`src/rtl/gtfmac_vnc_rx_lat_run_ctrl.sv`:
```
// Purpose: sequences latency-measurement runs on the RX monitor path. It arms a run,
//          starts it at the measured-run marker, counts N frames (or runs until abort),
//          and gates downstream latency capture through meas_enable.
// Ports:
//   rx_axis_clk / rx_axis_rst_n   clock, asynchronous active-low reset
//   ctl_run_start / ctl_run_abort run control pulses
//   ctl_frames_per_run            frames per run (0 = unbounded)
//   ctl_timeout                   idle cycles before timeout (0 = disabled)
//   din_*                         RX frame stream (ena/sop/eop/err/empty)
//   rx_start_measured_run         run start marker, coincident with a din_ena word
//   meas_enable, run_active, run_done, run_aborted, run_timeout   run status
//   stat_frames_rcvd/err/empty    saturating per-run frame statistics
//   run_state                     00 IDLE, 01 ARMED, 10 RUN, 11 FLUSH
module gtfmac_vnc_rx_lat_run_ctrl #(
  parameter int unsigned CNT_W = 32,
  parameter int unsigned TMO_W = 24
) (
  input  logic             rx_axis_clk,
  input  logic             rx_axis_rst_n,
  input  logic             ctl_run_start,
  input  logic             ctl_run_abort,
  input  logic [CNT_W-1:0] ctl_frames_per_run,
  input  logic [TMO_W-1:0] ctl_timeout,
  input  logic             din_ena,
  input  logic             din_sop,
  input  logic             din_eop,
  input  logic             din_err,
  input  logic             din_empty,
  input  logic             rx_start_measured_run,
  output logic             meas_enable,
  output logic             run_active,
  output logic             run_done,
  output logic             run_aborted,
  output logic             run_timeout,
  output logic [CNT_W-1:0] stat_frames_rcvd,
  output logic [CNT_W-1:0] stat_frames_err,
  output logic [CNT_W-1:0] stat_frames_empty,
  output logic [1:0]       run_state
);

  typedef enum logic [1:0] {
    ST_IDLE  = 2'b00,
    ST_ARMED = 2'b01,
    ST_RUN   = 2'b10,
    ST_FLUSH = 2'b11
  } state_e;

  state_e           state_q, state_d;
  logic             in_frame_q, in_frame_d;
  logic [CNT_W-1:0] n_q, n_d;
  logic [TMO_W-1:0] t_q, t_d;
  logic [TMO_W-1:0] idle_q, idle_d;
  logic [CNT_W-1:0] rcvd_q, rcvd_d;
  logic [CNT_W-1:0] err_q, err_d;
  logic [CNT_W-1:0] empty_q, empty_d;
  logic             aborted_q, aborted_d;
  logic             timeout_q, timeout_d;
  logic             meas_q, active_q, done_q;
  logic [1:0]       run_state_q;

  logic             eop_ev_c;
  logic             tmo_hit_c;
  logic             final_c;
  logic             clr_stats_c;
  logic             count_en_c;

  function automatic logic [CNT_W-1:0] sat_inc(input logic [CNT_W-1:0] v);
    return (v == '1) ? v : v + CNT_W'(1);
  endfunction

  // Frame-level events shared by the FSM and the statistics
  assign eop_ev_c  = din_ena & din_eop;
  assign tmo_hit_c = (t_q != '0) && !din_ena && (idle_q == t_q - TMO_W'(1));
  // The current eop is the last frame of a bounded run
  assign final_c   = (n_q != '0) && (rcvd_q == n_q - CNT_W'(1));

  // Run sequencing: next state, flags and latched configuration
  always_comb begin
    state_d     = state_q;
    n_d         = n_q;
    t_d         = t_q;
    aborted_d   = aborted_q;
    timeout_d   = timeout_q;
    clr_stats_c = 1'b0;
    count_en_c  = 1'b0;
    case (state_q)
      ST_IDLE: begin
        if (ctl_run_start && !ctl_run_abort) begin
          state_d     = ST_ARMED;
          n_d         = ctl_frames_per_run;
          t_d         = ctl_timeout;
          aborted_d   = 1'b0;
          timeout_d   = 1'b0;
          clr_stats_c = 1'b1;
        end
      end
      ST_ARMED: begin
        if (ctl_run_abort) begin
          state_d   = ST_IDLE;
          aborted_d = 1'b1;
        end else if (rx_start_measured_run) begin
          // A single-word marker frame is counted immediately
          count_en_c = eop_ev_c;
          state_d    = (eop_ev_c && final_c) ? ST_IDLE : ST_RUN;
        end else if (tmo_hit_c) begin
          state_d   = ST_IDLE;
          timeout_d = 1'b1;
        end
      end
      ST_RUN: begin
        if (eop_ev_c) begin
          count_en_c = 1'b1;
          // Final-count completion outranks a coincident abort
          if (final_c) begin
            state_d = ST_IDLE;
          end else if (ctl_run_abort) begin
            state_d   = ST_IDLE;
            aborted_d = 1'b1;
          end
        end else if (ctl_run_abort) begin
          aborted_d = 1'b1;
          state_d   = in_frame_q ? ST_FLUSH : ST_IDLE;
        end else if (tmo_hit_c) begin
          state_d   = ST_IDLE;
          timeout_d = 1'b1;
        end
      end
      ST_FLUSH: begin
        if (eop_ev_c) begin
          state_d = ST_IDLE;
        end else if (tmo_hit_c) begin
          state_d   = ST_IDLE;
          timeout_d = 1'b1;
        end
      end
      default: state_d = ST_IDLE;
    endcase
  end

  // Saturating frame statistics
  always_comb begin
    rcvd_d  = rcvd_q;
    err_d   = err_q;
    empty_d = empty_q;
    if (clr_stats_c) begin
      rcvd_d  = '0;
      err_d   = '0;
      empty_d = '0;
    end else if (count_en_c) begin
      rcvd_d = sat_inc(rcvd_q);
      if (din_err)   err_d   = sat_inc(err_q);
      if (din_empty) empty_d = sat_inc(empty_q);
    end
  end

  // Frame tracking and idle counter (cleared by traffic or any state change)
  always_comb begin
    in_frame_d = in_frame_q;
    if (eop_ev_c) begin
      in_frame_d = 1'b0;
    end else if (din_ena && din_sop) begin
      in_frame_d = 1'b1;
    end

    idle_d = idle_q;
    if (din_ena || (state_d != state_q)) begin
      idle_d = '0;
    end else if ((state_q != ST_IDLE) && (idle_q != '1)) begin
      idle_d = idle_q + TMO_W'(1);
    end
  end

  // State, configuration, statistics and registered outputs
  always_ff @(posedge rx_axis_clk or negedge rx_axis_rst_n) begin
    if (!rx_axis_rst_n) begin
      state_q     <= ST_IDLE;
      in_frame_q  <= 1'b0;
      n_q         <= '0;
      t_q         <= '0;
      idle_q      <= '0;
      rcvd_q      <= '0;
      err_q       <= '0;
      empty_q     <= '0;
      aborted_q   <= 1'b0;
      timeout_q   <= 1'b0;
      meas_q      <= 1'b0;
      active_q    <= 1'b0;
      done_q      <= 1'b0;
      run_state_q <= 2'b00;
    end else begin
      state_q     <= state_d;
      in_frame_q  <= in_frame_d;
      n_q         <= n_d;
      t_q         <= t_d;
      idle_q      <= idle_d;
      rcvd_q      <= rcvd_d;
      err_q       <= err_d;
      empty_q     <= empty_d;
      aborted_q   <= aborted_d;
      timeout_q   <= timeout_d;
      meas_q      <= (state_d == ST_RUN);
      active_q    <= (state_d != ST_IDLE);
      done_q      <= (state_q != ST_IDLE) && (state_d == ST_IDLE);
      run_state_q <= state_d;
    end
  end

  assign meas_enable       = meas_q;
  assign run_active        = active_q;
  assign run_done          = done_q;
  assign run_aborted       = aborted_q;
  assign run_timeout       = timeout_q;
  assign stat_frames_rcvd  = rcvd_q;
  assign stat_frames_err   = err_q;
  assign stat_frames_empty = empty_q;
  assign run_state         = run_state_q;

endmodule

```
`config.mk`:
```
export PLATFORM = asap7
export DESIGN_NAME = gtfmac_vnc_rx_lat_run_ctrl
export DESIGN_NICKNAME = d
export VERILOG_FILES = /design/src/rtl/gtfmac_vnc_rx_lat_run_ctrl.sv
export SDC_FILE = /design/constraint.sdc
export NUM_CORES = 1
export LEC_CHECK = 0
export BUFFER_PORTS_ARGS = -buffer_cell BUFx4_ASAP7_75t_R
export CAP_MARGIN = 5
export CORE_ASPECT_RATIO = 1.2
export CORE_MARGIN = 0.75
export CORE_UTILIZATION = 40
export CORNER = BC
export CTS_BUF_LIST = BUFx4_ASAP7_75t_R
export DETAILED_ROUTE_END_ITERATION = 12
export PLACE_DENSITY = 0.72
export SLEW_MARGIN = 20
export SYNTH_ARGS = -nofsm -noshare
export SYNTH_HDL_FRONTEND = slang
export SYNTH_SLANG_ARGS = --single-unit
```
`constraint.sdc`:
```
# times in ps, capacitances in fF
create_clock -name rx_axis_clk -period 360 [get_ports rx_axis_clk]
set_clock_uncertainty 15 [all_clocks]
set_input_delay 72 -clock rx_axis_clk [delete_from_list [all_inputs] [get_ports rx_axis_clk]]
set_output_delay 72 -clock rx_axis_clk [all_outputs]
set_load 5 [all_outputs]
```
==> results of run 1 <==
==> cells in the mapped netlist <==
master,number
AO22x1,1
AO221x1,1
OA211x2,13
OA22x2,1
XNOR2x2,83
OR5x1,16
AO32x1,2
AO31x2,2
OAI22x1,1
TIEHIx1,1
OA21x2,10
OAI21x1,31
AND4x1,25
NOR3x1,8
AO211x2,2
AOI211x1,3
AND5x1,12
XOR2x2,24
OR2x2,41
AOI22x1,1
OR4x1,32
AND2x2,43
NAND2x1,67
BUFx6f,3
INVx1,139
OR3x1,74
AND5x2,3
AND2x4,10
NAND3x1,5
DFFASRHQNx1,184
BUFx2,37
AOI21x1,10
NOR2x1,69
AND3x1,110
XNOR2x1,1
AO21x1,69
==> cells in the final DEF, fill, tap and decap left out, types with 42 or more instances in the layout <==
| master | count |
|---|---|
| OR3x1 | 73 |
| DFFASRHQNx1 | 184 |
| AND2x2 | 42 |
| NAND2x1 | 67 |
| XNOR2x2 | 83 |
| NOR2x1 | 68 |
| TIEHIx1 | 184 |
| INVx1 | 138 |
| AND3x1 | 108 |
| AO21x1 | 69 |
| BUFx3 | 80 |
| BUFx4 | 185 |
==> final cells by class <==
type | instances | area [um2] | area share, %
multi-input cells | 770 | 82.7 | 41.3
flip-flops and latches | 184 | 69.8 | 34.9
repair buffers | 257 | 25.4 | 12.7
tie cells | 184 | 8.05 | 4.02
inverters | 139 | 6.09 | 3.05
well taps | 162 | 4.72 | 2.36
clock buffers | 17 | 1.74 | 0.867
clock inverters | 15 | 1.66 | 0.831
==> cells by family (layout without fill, tap and decap cells) <==
kind of cell / count (synthesis) / count (layout) / synth area share (%)
xor+xnor: 108 / 108 / 10.8
buf+inv: 179 / 428 / 5.73
other cells: 1 / 184 / 0.0272
simple gates: 515 / 515 / 30.3
compound gates: 147 / 147 / 9.79
flops: 184 / 184 / 43.3
==> through the flow <==
step | util [%] | instance area [um2] | worst slack [ps] | total power (W)
floorplan | - | 169 | 1.96 | 0.00193
global placement | 49.2 | 196 | -0.742 | 0.00224
detailed placement | 49.2 | 196 | -5.72 | 0.00225
CTS | 50.0 | 200 | -8.83 | 0.00268
global route | 50.1 | 200 | -18.7 | 0.00277
finish | 50.1 | 200 | -12.4 | 0.00268
==> state kept, by name, indices dropped and copies added, names as in the netlist <==
register           cells
run_aborted            1
stat_frames_rcvd      32
stat_frames_err       32
meas_enable            1
run_state              2
t_q                   24
run_active             1
run_timeout            1
run_done               1
stat_frames_empty     32
in_frame_q             1
idle_q                24
n_q                   32
==> path summary, 6_finish.rpt <==
path,startpoint,endpoint,slack (ps)
max in group asynchronous,rx_axis_rst_n,n_q[13]$_DFFE_PN0P_,234
worst max register to register,n_q[3]$_DFFE_PN0P_,idle_q[18]$_DFFE_PN0P_,-12
min in group asynchronous,rx_axis_rst_n,stat_frames_empty[13]$_DFFE_PN0P_,13
worst min register to register,in_frame_q$_DFFE_PN0P_,in_frame_q$_DFFE_PN0P_,24
worst max-delay path,n_q[3]$_DFFE_PN0P_,idle_q[18]$_DFFE_PN0P_,-12
worst min-delay path,ctl_frames_per_run[25],n_q[25]$_DFFE_PN0P_,11
==> layer usage <==
metal / wire, um / global-route usage (%) / part of all wire [%] / vias up
M1: - / - / - / 4467
M5: 150 / 3.26 / 4.3 / 0
M3: 1790 / 19.3 / 51 / 622
M6: 0 / 0 / 0 / 0
M7: 0 / 0 / 0 / -
M4: 290 / 2.30 / 8.3 / 120
M2: 1250 / 20.1 / 36 / 6487
==> power groups by stage <==
stage / sequential [W] / clock, W / combinational (W)
finish: 0.000855 / 0.000428 / 0.00139
global route: 0.000865 / 0.000457 / 0.00145
CTS: 0.000855 / 0.000435 / 0.00139
detailed placement: 0.000872 / 0 / 0.00138
global placement: 0.000871 / 0 / 0.00137
floorplan: 0.000895 / 0 / 0.00104
==> what timing repair did <==
item / CTS / global route
hold buffers: 0 / 1
pin swaps: 4 / 4
resized for setup: 0 / 4
endpoints found under the hold margin: 0 / 4
endpoints found under the setup margin: 24 / 26
setup buffers: 0 / 2
cloned: 0 / 0
==> impl_results.md, run 1 <==
* Run status: finished with violations
* Failing checks: negative setup slack
* Share of layout cells above drive strength 1 at 33.8%
* Worst EP required at 400 ps
* Library cells used by synthesis at 36
* R2R cell count at 11
* Mapped Cells at 1,134
* Die height at 23.5 um
* # DRC at 0
* Synth-to-layout area growth at 24.3%
* Worst setup path class: reg2reg
* Gr usage total at 9.18%
* Pint at 0.00161 W
* Ant. Diodes at 0
* Syn avg cell area at 0.142 um2
* Net Sw Power at 0.00106 W
* IO buf count at 168
* FILL cells at 2,074
* Lkg Pwr at 108 nW
* Setup total negative slack at -228 ps
* Seq pwr share at 32.0%
* Vias per cell at 6.77
* Setup violators final at 25
* Hold WS at 11.2 ps
* P per Cell Area at 13,400 mW/mm2
* Area share of the largest cell type after synthesis at 43.3%
* Critical Path Stages at 11
* Worst path slowest cell: DFFASRHQNx1
* CTS Root Cell: BUFx4
* WL final at 3.47 mm
* Max clock buf depth at 2
* Clk Latency, worst-skew pair at 61 ps
* MaxCap Viol Count at 0
* Die Area at 465 um2
* GRT Residual Overflow at 0
* Synthesized cell area at 161 um2
* Vias in the first global route at 11,000
* Post-DP HPWL at 2.71 mm
* Core area at 399 um2
* CTS tree: built
* Fin crit share at 103%
* Site Rows at 81
* Yosys warns at 1
* Worst Slack Setup Final at -12.4 ps
* CTS H-tree lvls at 4
* Crit. End Element: flop
* Finished Layout Cells at 1,728
* Final max-slew violation count at 0
* Critical Path AT at 412 ps
* Initial Util at 40.3%
* Worst-Margin Slew at 126 ps
* First-pass GRT wire length at 5.51 mm
* Placed Cells at 1,693
* Clock power share at 16.0%
* Comb pwr share at 52.0%
* TritonCTS Sinks at 184
* Yosys top cell by area: DFFASRHQNx1
* Critical Path, Cell by Cell: AND5x2 > AND3x4 > AND5x2 > XNOR2x2 > OA211x2 > OR5x1 > OR4x1 > AO31x2 > OA211x2 > BUFx6f > AND2x4
* Total CTS buffers at 17
* Crit path buf inv count at 1
* Final nets at 1,619
* Net Sw Frac at 39.6%
* Initial DRC count at 343
* Global placer's final weighted congestion at 0.561
* Yosys reg bits at 184
* Min-delay worst type: in2reg
* Max-slew headroom at 60.6%
* Vias at 11,700
* Crit Path Max Fanout at 9
* CP Launch Type: flop
* Top cells by area, synth: DFFASRHQNx1 43%, XNOR2x2 8.3%, AND3x1 6.0%
* Min Tclk post-route at 372 ps
* CP delay by family, top: simple AND/OR/NAND/NOR gates
* Final Hold Viols at 0
* RSZ-0062 raised after global routing: true
* CP peak stage delay at 48 ps
* Clk pin slew, worst setup/hold paths at 26 ps
* ANT nets after route at 0
* Drt pass-1 iters at 4
* VDD IR max at 5790 uV
* Largest net degree at the start of global routing at 100
* Seq/Total Area, Yosys at 43.3%
* WL per Instance at 2.01 um
* Max Fclk at 2690 MHz
* IO Count at 169
* Die Wd at 19.8 um
* Hold Crit Depth at 2
No activity file was read; power rests on OpenSTA's default activity.
==> run 2: changes to the inputs <==
Settings changed: TNS_END_PERCENT set to 5.
==> run 2 against run 1 <==
The run still ends with negative setup slack unresolved. Critical path type unchanged. Hold slack gained 0.077 ps. Final area is essentially flat. Highest routed layer unchanged. Via count grew 0.35%.
==> impl_results.md, run 2 (same netlist as run 1, synthesis figures left out) <==
* Run status: finished with violations (unchanged)
* Failing checks: negative setup slack (unchanged)
* Worst Setup SP: n_q[3]$_DFFE_PN0P_ (unchanged)
* Critical Path AT at 412 ps (about the same)
* Vias per cell at 6.80 (was 6.77)
* ANT nets after route at 0 (unchanged)
* GRT Residual Overflow at 0 (unchanged)
* VDD IR max at 5790 uV (about the same)
* Hold wc startpoint: ctl_frames_per_run[25] (unchanged)
* Post-DP HPWL at 2.71 mm (unchanged)
* CTS Root Cell: BUFx4 (unchanged)
* Final nets at 1,618 (was 1,619)
* # DRC at 0 (unchanged)
* Clk pin slew, worst setup/hold paths at 26 ps (about the same)
* IO buf count at 168 (unchanged)
* Gr busiest metal: M2 (unchanged)
* Flop2flop setup slack at -12 ps (about the same)
* Initial DRC count at 327 (was 343)
* Hold WS at 11.3 ps (was 11.2 ps)
* Min-Delay Endpoint: n_q[25]$_DFFE_PN0P_ (unchanged)
* Most frequent cells in the layout: 185 x BUFx4, 184 x DFFASRHQNx1, 184 x TIEHIx1 (unchanged)
* Worst EP required at 400 ps (about the same)
* Total CTS buffers at 17 (unchanged)
* Vias at 11,700 (about the same)
* Max clock buf depth at 2 (unchanged)
* Global placer's final weighted congestion at 0.561 (unchanged)
* Final Hold Viols at 0 (unchanged)
* MaxCap Viol Count at 0 (unchanged)
* Largest net degree at the start of global routing at 100 (unchanged)
* Vias in the first global route at 11,000 (about the same)
* IO Count at 169 (unchanged)
* Ant. Diodes at 0 (unchanged)
* Core area at 399 um2 (unchanged)
* Synth-to-layout area growth at 24.2% (was 24.3%)
* Core Util, Final at 50.1% (about the same)
* First-pass GRT wire length at 5.51 mm (unchanged)
* CTS tree: built (unchanged)
* Crit Path Max Fanout at 9 (unchanged)
* RSZ-0062 raised after global routing: true (unchanged)
* Min-delay worst type: in2reg (unchanged)
* Min Tclk post-route at 372 ps (about the same)
* Drt pass-1 iters at 4 (unchanged)
* Max-slew headroom at 61.6% (was 60.6%)
* Hold Crit Depth at 2 (unchanged)
* GR Util M4 at 2.30% (unchanged)
* Worst-Margin Slew at 123 ps (was 126 ps)
* Setup total negative slack at -214 ps (was -228 ps)
* Final Power at 0.00267 W (was 0.00268 W)
* Lkg Pwr at 108 nW (about the same)
* Initial Util at 40.3% (unchanged)
* Post-Place Setup Slack at -5.72 ps (unchanged)
* R2R Path Start: n_q[3]$_DFFE_PN0P_ (unchanged)
* Die height at 23.5 um (unchanged)
* Final max-slew violation count at 0 (unchanged)
* CP Launch Type: flop (unchanged)
* Clk Latency, worst-skew pair at 61 ps (about the same)
* Setup violators final at 24 (was 25)
* Crit. End Element: flop (unchanged)
* R2R cell count at 11 (unchanged)
* Gr usage total at 9.18% (unchanged)
* Most common cell after layout, fill and taps aside: BUFx4 (unchanged)
* Routing usage on M3 at 19.3% (unchanged)
* Site Rows at 81 (unchanged)
* Worst setup path class: reg2reg (unchanged)
* Worst Slack Setup Final at -12.1 ps (was -12.4 ps)
* GR Layer Usage M2 at 20.1% (unchanged)
* WL per Instance at 2.01 um (about the same)
* Die Wd at 19.8 um (unchanged)
* Die Area at 465 um2 (unchanged)
* M4 WL at 297 um (was 290 um)
* Max Fclk at 2690 MHz (about the same)
* WL M2 at 1.24 mm (was 1.25 mm)
* Fin crit share at 103% (about the same)
* TritonCTS Sinks at 184 (unchanged)
* Share of layout cells above drive strength 1 at 33.7% (was 33.8%)
* CTS H-tree lvls at 4 (unchanged)
* P per Cell Area at 13,400 mW/mm2 (about the same)
* R2r endpoint: idle_q[18]$_DFFE_PN0P_ (unchanged)
* DR WL M3 at 1.79 mm (about the same)
* WL final at 3.48 mm (was 3.47 mm)
[run 2: cell count changes in the layout (fill, tap and decap cells not counted), sizes merged]
cell,delta
BUF,-1
[run 2: critical path, cell delays in order (launching register included)]
cell	delay, ps
DFFASRHQNx1	48
AND5x2	41
AND3x4	27
AND5x2	30
XNOR2x2	25
OA211x2	21
OR5x1	33
OR4x1	35
AO31x2	20
OA211x2	31
BUFx6f	19
AND2x4	14
[run 2: worst max-delay path by stage]
| stage | cells after the start | end |
|---|---|---|
| after global routing | 11 | idle_q[17]$_DFFE_PN0P_ |
| after CTS | 11 | idle_q[20]$_DFFE_PN0P_ |
| after global placement | 11 | idle_q[22]$_DFFE_PN0P_ |
| final | 11 | idle_q[18]$_DFFE_PN0P_ |
| after detailed placement | 11 | idle_q[22]$_DFFE_PN0P_ |
| after floorplan | 11 | idle_q[23]$_DFFE_PN0P_ |
[run 2: area by class of cell]
| cell class | count | area, um2 |
|---|---|---|
| fill | 2075 | 199 |
| multi-input combinational | 770 | 82.7 |
| inverter | 139 | 6.08 |
| clock buffer | 17 | 1.74 |
| clock inverter | 15 | 1.66 |
| sequential | 184 | 69.8 |
| timing repair buffer | 256 | 25.2 |
| tie | 184 | 8.05 |
| tap | 162 | 4.72 |
[run 2: what timing repair did]
| action | 4_1_cts | 5_1_grt |
|---|---|---|
| setup endpoints to repair | 24 | 26 |
| setup buffers | 0 | 1 |
| endpoints found under the hold margin | 0 | 4 |
| resized for setup | 0 | 2 |
| hold buffers | 0 | 1 |
| pin swaps | 3 | 4 |
[run 2: routing by layer]
layer  part of all wire, %  up-vias
M6                       0        0
M3                      51      623
M2                      36     6531
M1                       -     4465
M4                     8.5      118
M7                       0        -
M5                     4.3        0
[run 2: stage by stage]
| step | instances | cell area, um2 |
|---|---|---|
| after floorplan | 1317 | 169 |
| after global placement | 1693 | 196 |
| after detailed placement | 1693 | 196 |
| after CTS | 1725 | 200 |
| after global routing | 1727 | 200 |
| final | 1727 | 200 |
[run 2: report_power, final]
group	total (W)	internal (W)	switching, W
combinational	0.00139	0.000748	0.000641
clock	0.000429	0.000139	0.000290
sequential	0.000855	0.000726	0.000129
total	0.00267	0.00161	0.00106
==> run 3: changes to the inputs <==
Settings changed: CORE_ASPECT_RATIO 1.2 to 1.75.
Clock period 360 ps to 308 ps, I/O delays scaled along.
==> run 3 against run 2 <==
The flow still finishes with violations (negative setup slack). Sequential power increased by 14%. Maximum frequency increased by 2.4%. Utilization increased by 4.3 points. First-iteration DRC count decreased by 38%. Routed wire length increased by 7.5%. Final cell count increased by 13%. Global-route usage increased by 0.56 points. Die area increased by 0.46%. Critical endpoint is now idle_q[16]$_DFFE_PN0P_. Largest power group unchanged.
==> impl_results.md, run 3 (same netlist as run 1, synthesis figures left out) <==
* CP Launch Type: flop (unchanged)
* First-pass GRT wire length at 5.87 mm (was 5.51 mm)
* Multi-input logic area at 82.9 um2 (was 82.7 um2)
* R2R cell count at 12 (was 11)
* Core area at 400 um2 (was 399 um2)
* FF+latch area at 69.8 um2 (unchanged)
* Clock power share at 15.4% (was 16.1%)
* Seq pwr share at 29.5% (was 32.0%)
* Die Wd at 16.7 um (was 19.8 um)
* Ant. Diodes at 0 (unchanged)
* Clk Latency, worst-skew pair at 59 ps (was 61 ps)
* Vias at 12,400 (was 11,700)
* TritonCTS Sinks at 184 (unchanged)
* Site Rows at 98 (was 81)
* Fin crit share at 118% (was 103%)
* Gr usage total at 9.74% (was 9.18%)
* Global placer's final weighted congestion at 0.575 (was 0.561)
* VDD IR max at 5050 uV (was 5790 uV)
* Final Hold Viols at 0 (unchanged)
* Final nets at 1,809 (was 1,618)
* Worst Slack Setup Final at -55.2 ps (was -12.1 ps)
* CTS Root Cell: BUFx4 (unchanged)
* Final max-slew violation count at 0 (unchanged)
* Drt pass-1 iters at 4 (unchanged)
* Most common cell after layout, fill and taps aside: BUFx3 (was BUFx4)
* Max Fclk at 2750 MHz (was 2690 MHz)
* WL final at 3.74 mm (was 3.48 mm)
* Clk pin slew, worst setup/hold paths at 21 ps (was 26 ps)
* Finished Layout Cells at 1,952 (was 1,727)
* Setup violators final at 32 (was 24)
* Most frequent cells in the layout: 225 x BUFx3, 186 x BUFx4, 184 x DFFASRHQNx1, 184 x TIEHIx1, 138 x INVx1 (was 185 x BUFx4, 184 x DFFASRHQNx1, 184 x TIEHIx1)
* Crit. End Element: flop (unchanged)
* CTS H-tree lvls at 4 (unchanged)
* Initial DRC count at 203 (was 327)
* Crit Path Max Fanout at 7 (was 9)
* Hold Crit Depth at 2 (unchanged)
* Setup total negative slack at -1426 ps (was -214 ps)
* Min Tclk post-route at 363 ps (was 372 ps)
* Synth-to-layout area growth at 35.2% (was 24.2%)
* Worst EP required at 347 ps (was 400 ps)
* P per Cell Area at 15,200 mW/mm2 (was 13,400 mW/mm2)
* FILL cells at 2,112 (was 2,075)
* Die height at 28.0 um (was 23.5 um)
* Comb pwr share at 55.0% (was 52.0%)
* GRT Residual Overflow at 0 (unchanged)
* Pint at 0.00202 W (was 0.00161 W)
* Min-delay worst type: in2reg (unchanged)
* Net Sw Frac at 39.0% (was 39.7%)
* Die Area at 467 um2 (was 465 um2)
* Largest net degree at the start of global routing at 84 (was 100)
* CTS tree: built (unchanged)
* Lkg Pwr at 130 nW (was 108 nW)
* MaxCap Viol Count at 0 (unchanged)
* Failing checks: negative setup slack (unchanged)
* IO buf count at 168 (unchanged)
* Placed Cells at 1,872 (was 1,693)
* # DRC at 0 (unchanged)
* Max clock buf depth at 2 (unchanged)
* IO Count at 169 (unchanged)
* Run status: finished with violations (unchanged)
* Total CTS buffers at 17 (unchanged)
* Share of layout cells above drive strength 1 at 41.1% (was 33.7%)
* ANT nets after route at 0 (unchanged)
* Vias per cell at 6.34 (was 6.80)
* Net Sw Power at 0.00129 W (was 0.00106 W)
* Max-slew headroom at 66.0% (was 61.6%)
* RSZ-0062 raised after global routing: true (unchanged)
* WL per Instance at 1.92 um (was 2.01 um)
* Critical Path AT at 403 ps (was 412 ps)
* Worst setup path class: reg2reg (unchanged)
* Initial Util at 40.2% (was 40.3%)
* Post-DP HPWL at 3.01 mm (was 2.71 mm)
* Worst-Margin Slew at 109 ps (was 123 ps)
* Vias in the first global route at 11,900 (was 11,000)
## run 3: layer usage
layer | vias up | routed length, um | GRT usage [%]
M7 | - | 0 | 0
M6 | 0 | 0 | 0
M5 | 0 | 111 | 2.72
M4 | 111 | 267 | 2.24
M3 | 565 | 2100 | 22.5
M2 | 6860 | 1260 | 19.5
M1 | 4847 | - | -
## run 3: cell type report
type	count	share of cell area, %
Tie cell	184	3.70
Inverter	139	2.80
Multi-Input combinational cell	770	38.1
Timing Repair Buffer	447	19.1
Clock inverter	14	0.851
Sequential cell	184	32.0
Tap cell	196	2.63
Clock buffer	18	0.844
## run 3: power groups by stage
stage	registers, W	logic [W]	clock network [W]
6_report	0.000978	0.00182	0.000511
5_1_grt	0.000990	0.00189	0.000542
4_1_cts	0.000979	0.00180	0.000518
3_5_place_dp	0.00100	0.00179	0
3_3_place_gp	0.000997	0.00177	0
2_1_floorplan	0.00105	0.00121	0
## run 3: worst paths after layout
| check | start | to | slack [ps] |
|---|---|---|---|
| worst max-delay path | n_q[3]$_DFFE_PN0P_ | idle_q[16]$_DFFE_PN0P_ | -55 |
| worst min-delay path | ctl_timeout[1] | t_q[1]$_DFFE_PN0P_ | 6 |
| worst max register to register | n_q[3]$_DFFE_PN0P_ | idle_q[16]$_DFFE_PN0P_ | -55 |
| worst min register to register | in_frame_q$_DFFE_PN0P_ | in_frame_q$_DFFE_PN0P_ | 24 |
| max in group asynchronous | rx_axis_rst_n | stat_frames_empty[30]$_DFFE_PN0P_ | 189 |
| min in group asynchronous | rx_axis_rst_n | n_q[17]$_DFFE_PN0P_ | 10 |
## run 3: timing repair
| action | 4_1_cts | 5_1_grt |
|---|---|---|
| gates resized for setup | 1 | 7 |
| setup endpoints to repair | 32 | 41 |
| hold buffers | 22 | 22 |
| setup buffers | 0 | 3 |
| gates cloned | 1 | 0 |
| endpoints found under the hold margin | 43 | 22 |
| pin swaps | 16 | 15 |
## run 3: metrics by stage
stage / util (%) / area, um2 / hold WS (ps) / setup WS (ps) / total power, W
finish: 54.4 / 218 / 5.53 / -55.2 / 0.00331
global route: 54.4 / 218 / 0.00929 / -58.2 / 0.00342
CTS: 53.8 / 215 / 0.0152 / -54.0 / 0.00330
detailed placement: 52.5 / 210 / 24.2 / -51.6 / 0.00279
global placement: 52.5 / 210 / 23.9 / -49.9 / 0.00277
floorplan: - / 169 / 22.4 / -49.7 / 0.00226
## run 3: critical path, cell delays in order (launching register included)
cell and delay (ps):
DFFASRHQNx1 47, AND5x2 39, AND3x4 26, BUFx6f 13, AND4x1 22, XNOR2x2 28, AO21x1 16, OR4x1 26
OR4x1 36, AO31x2 20, OA211x2 30, BUFx3 22, AND3x1 14
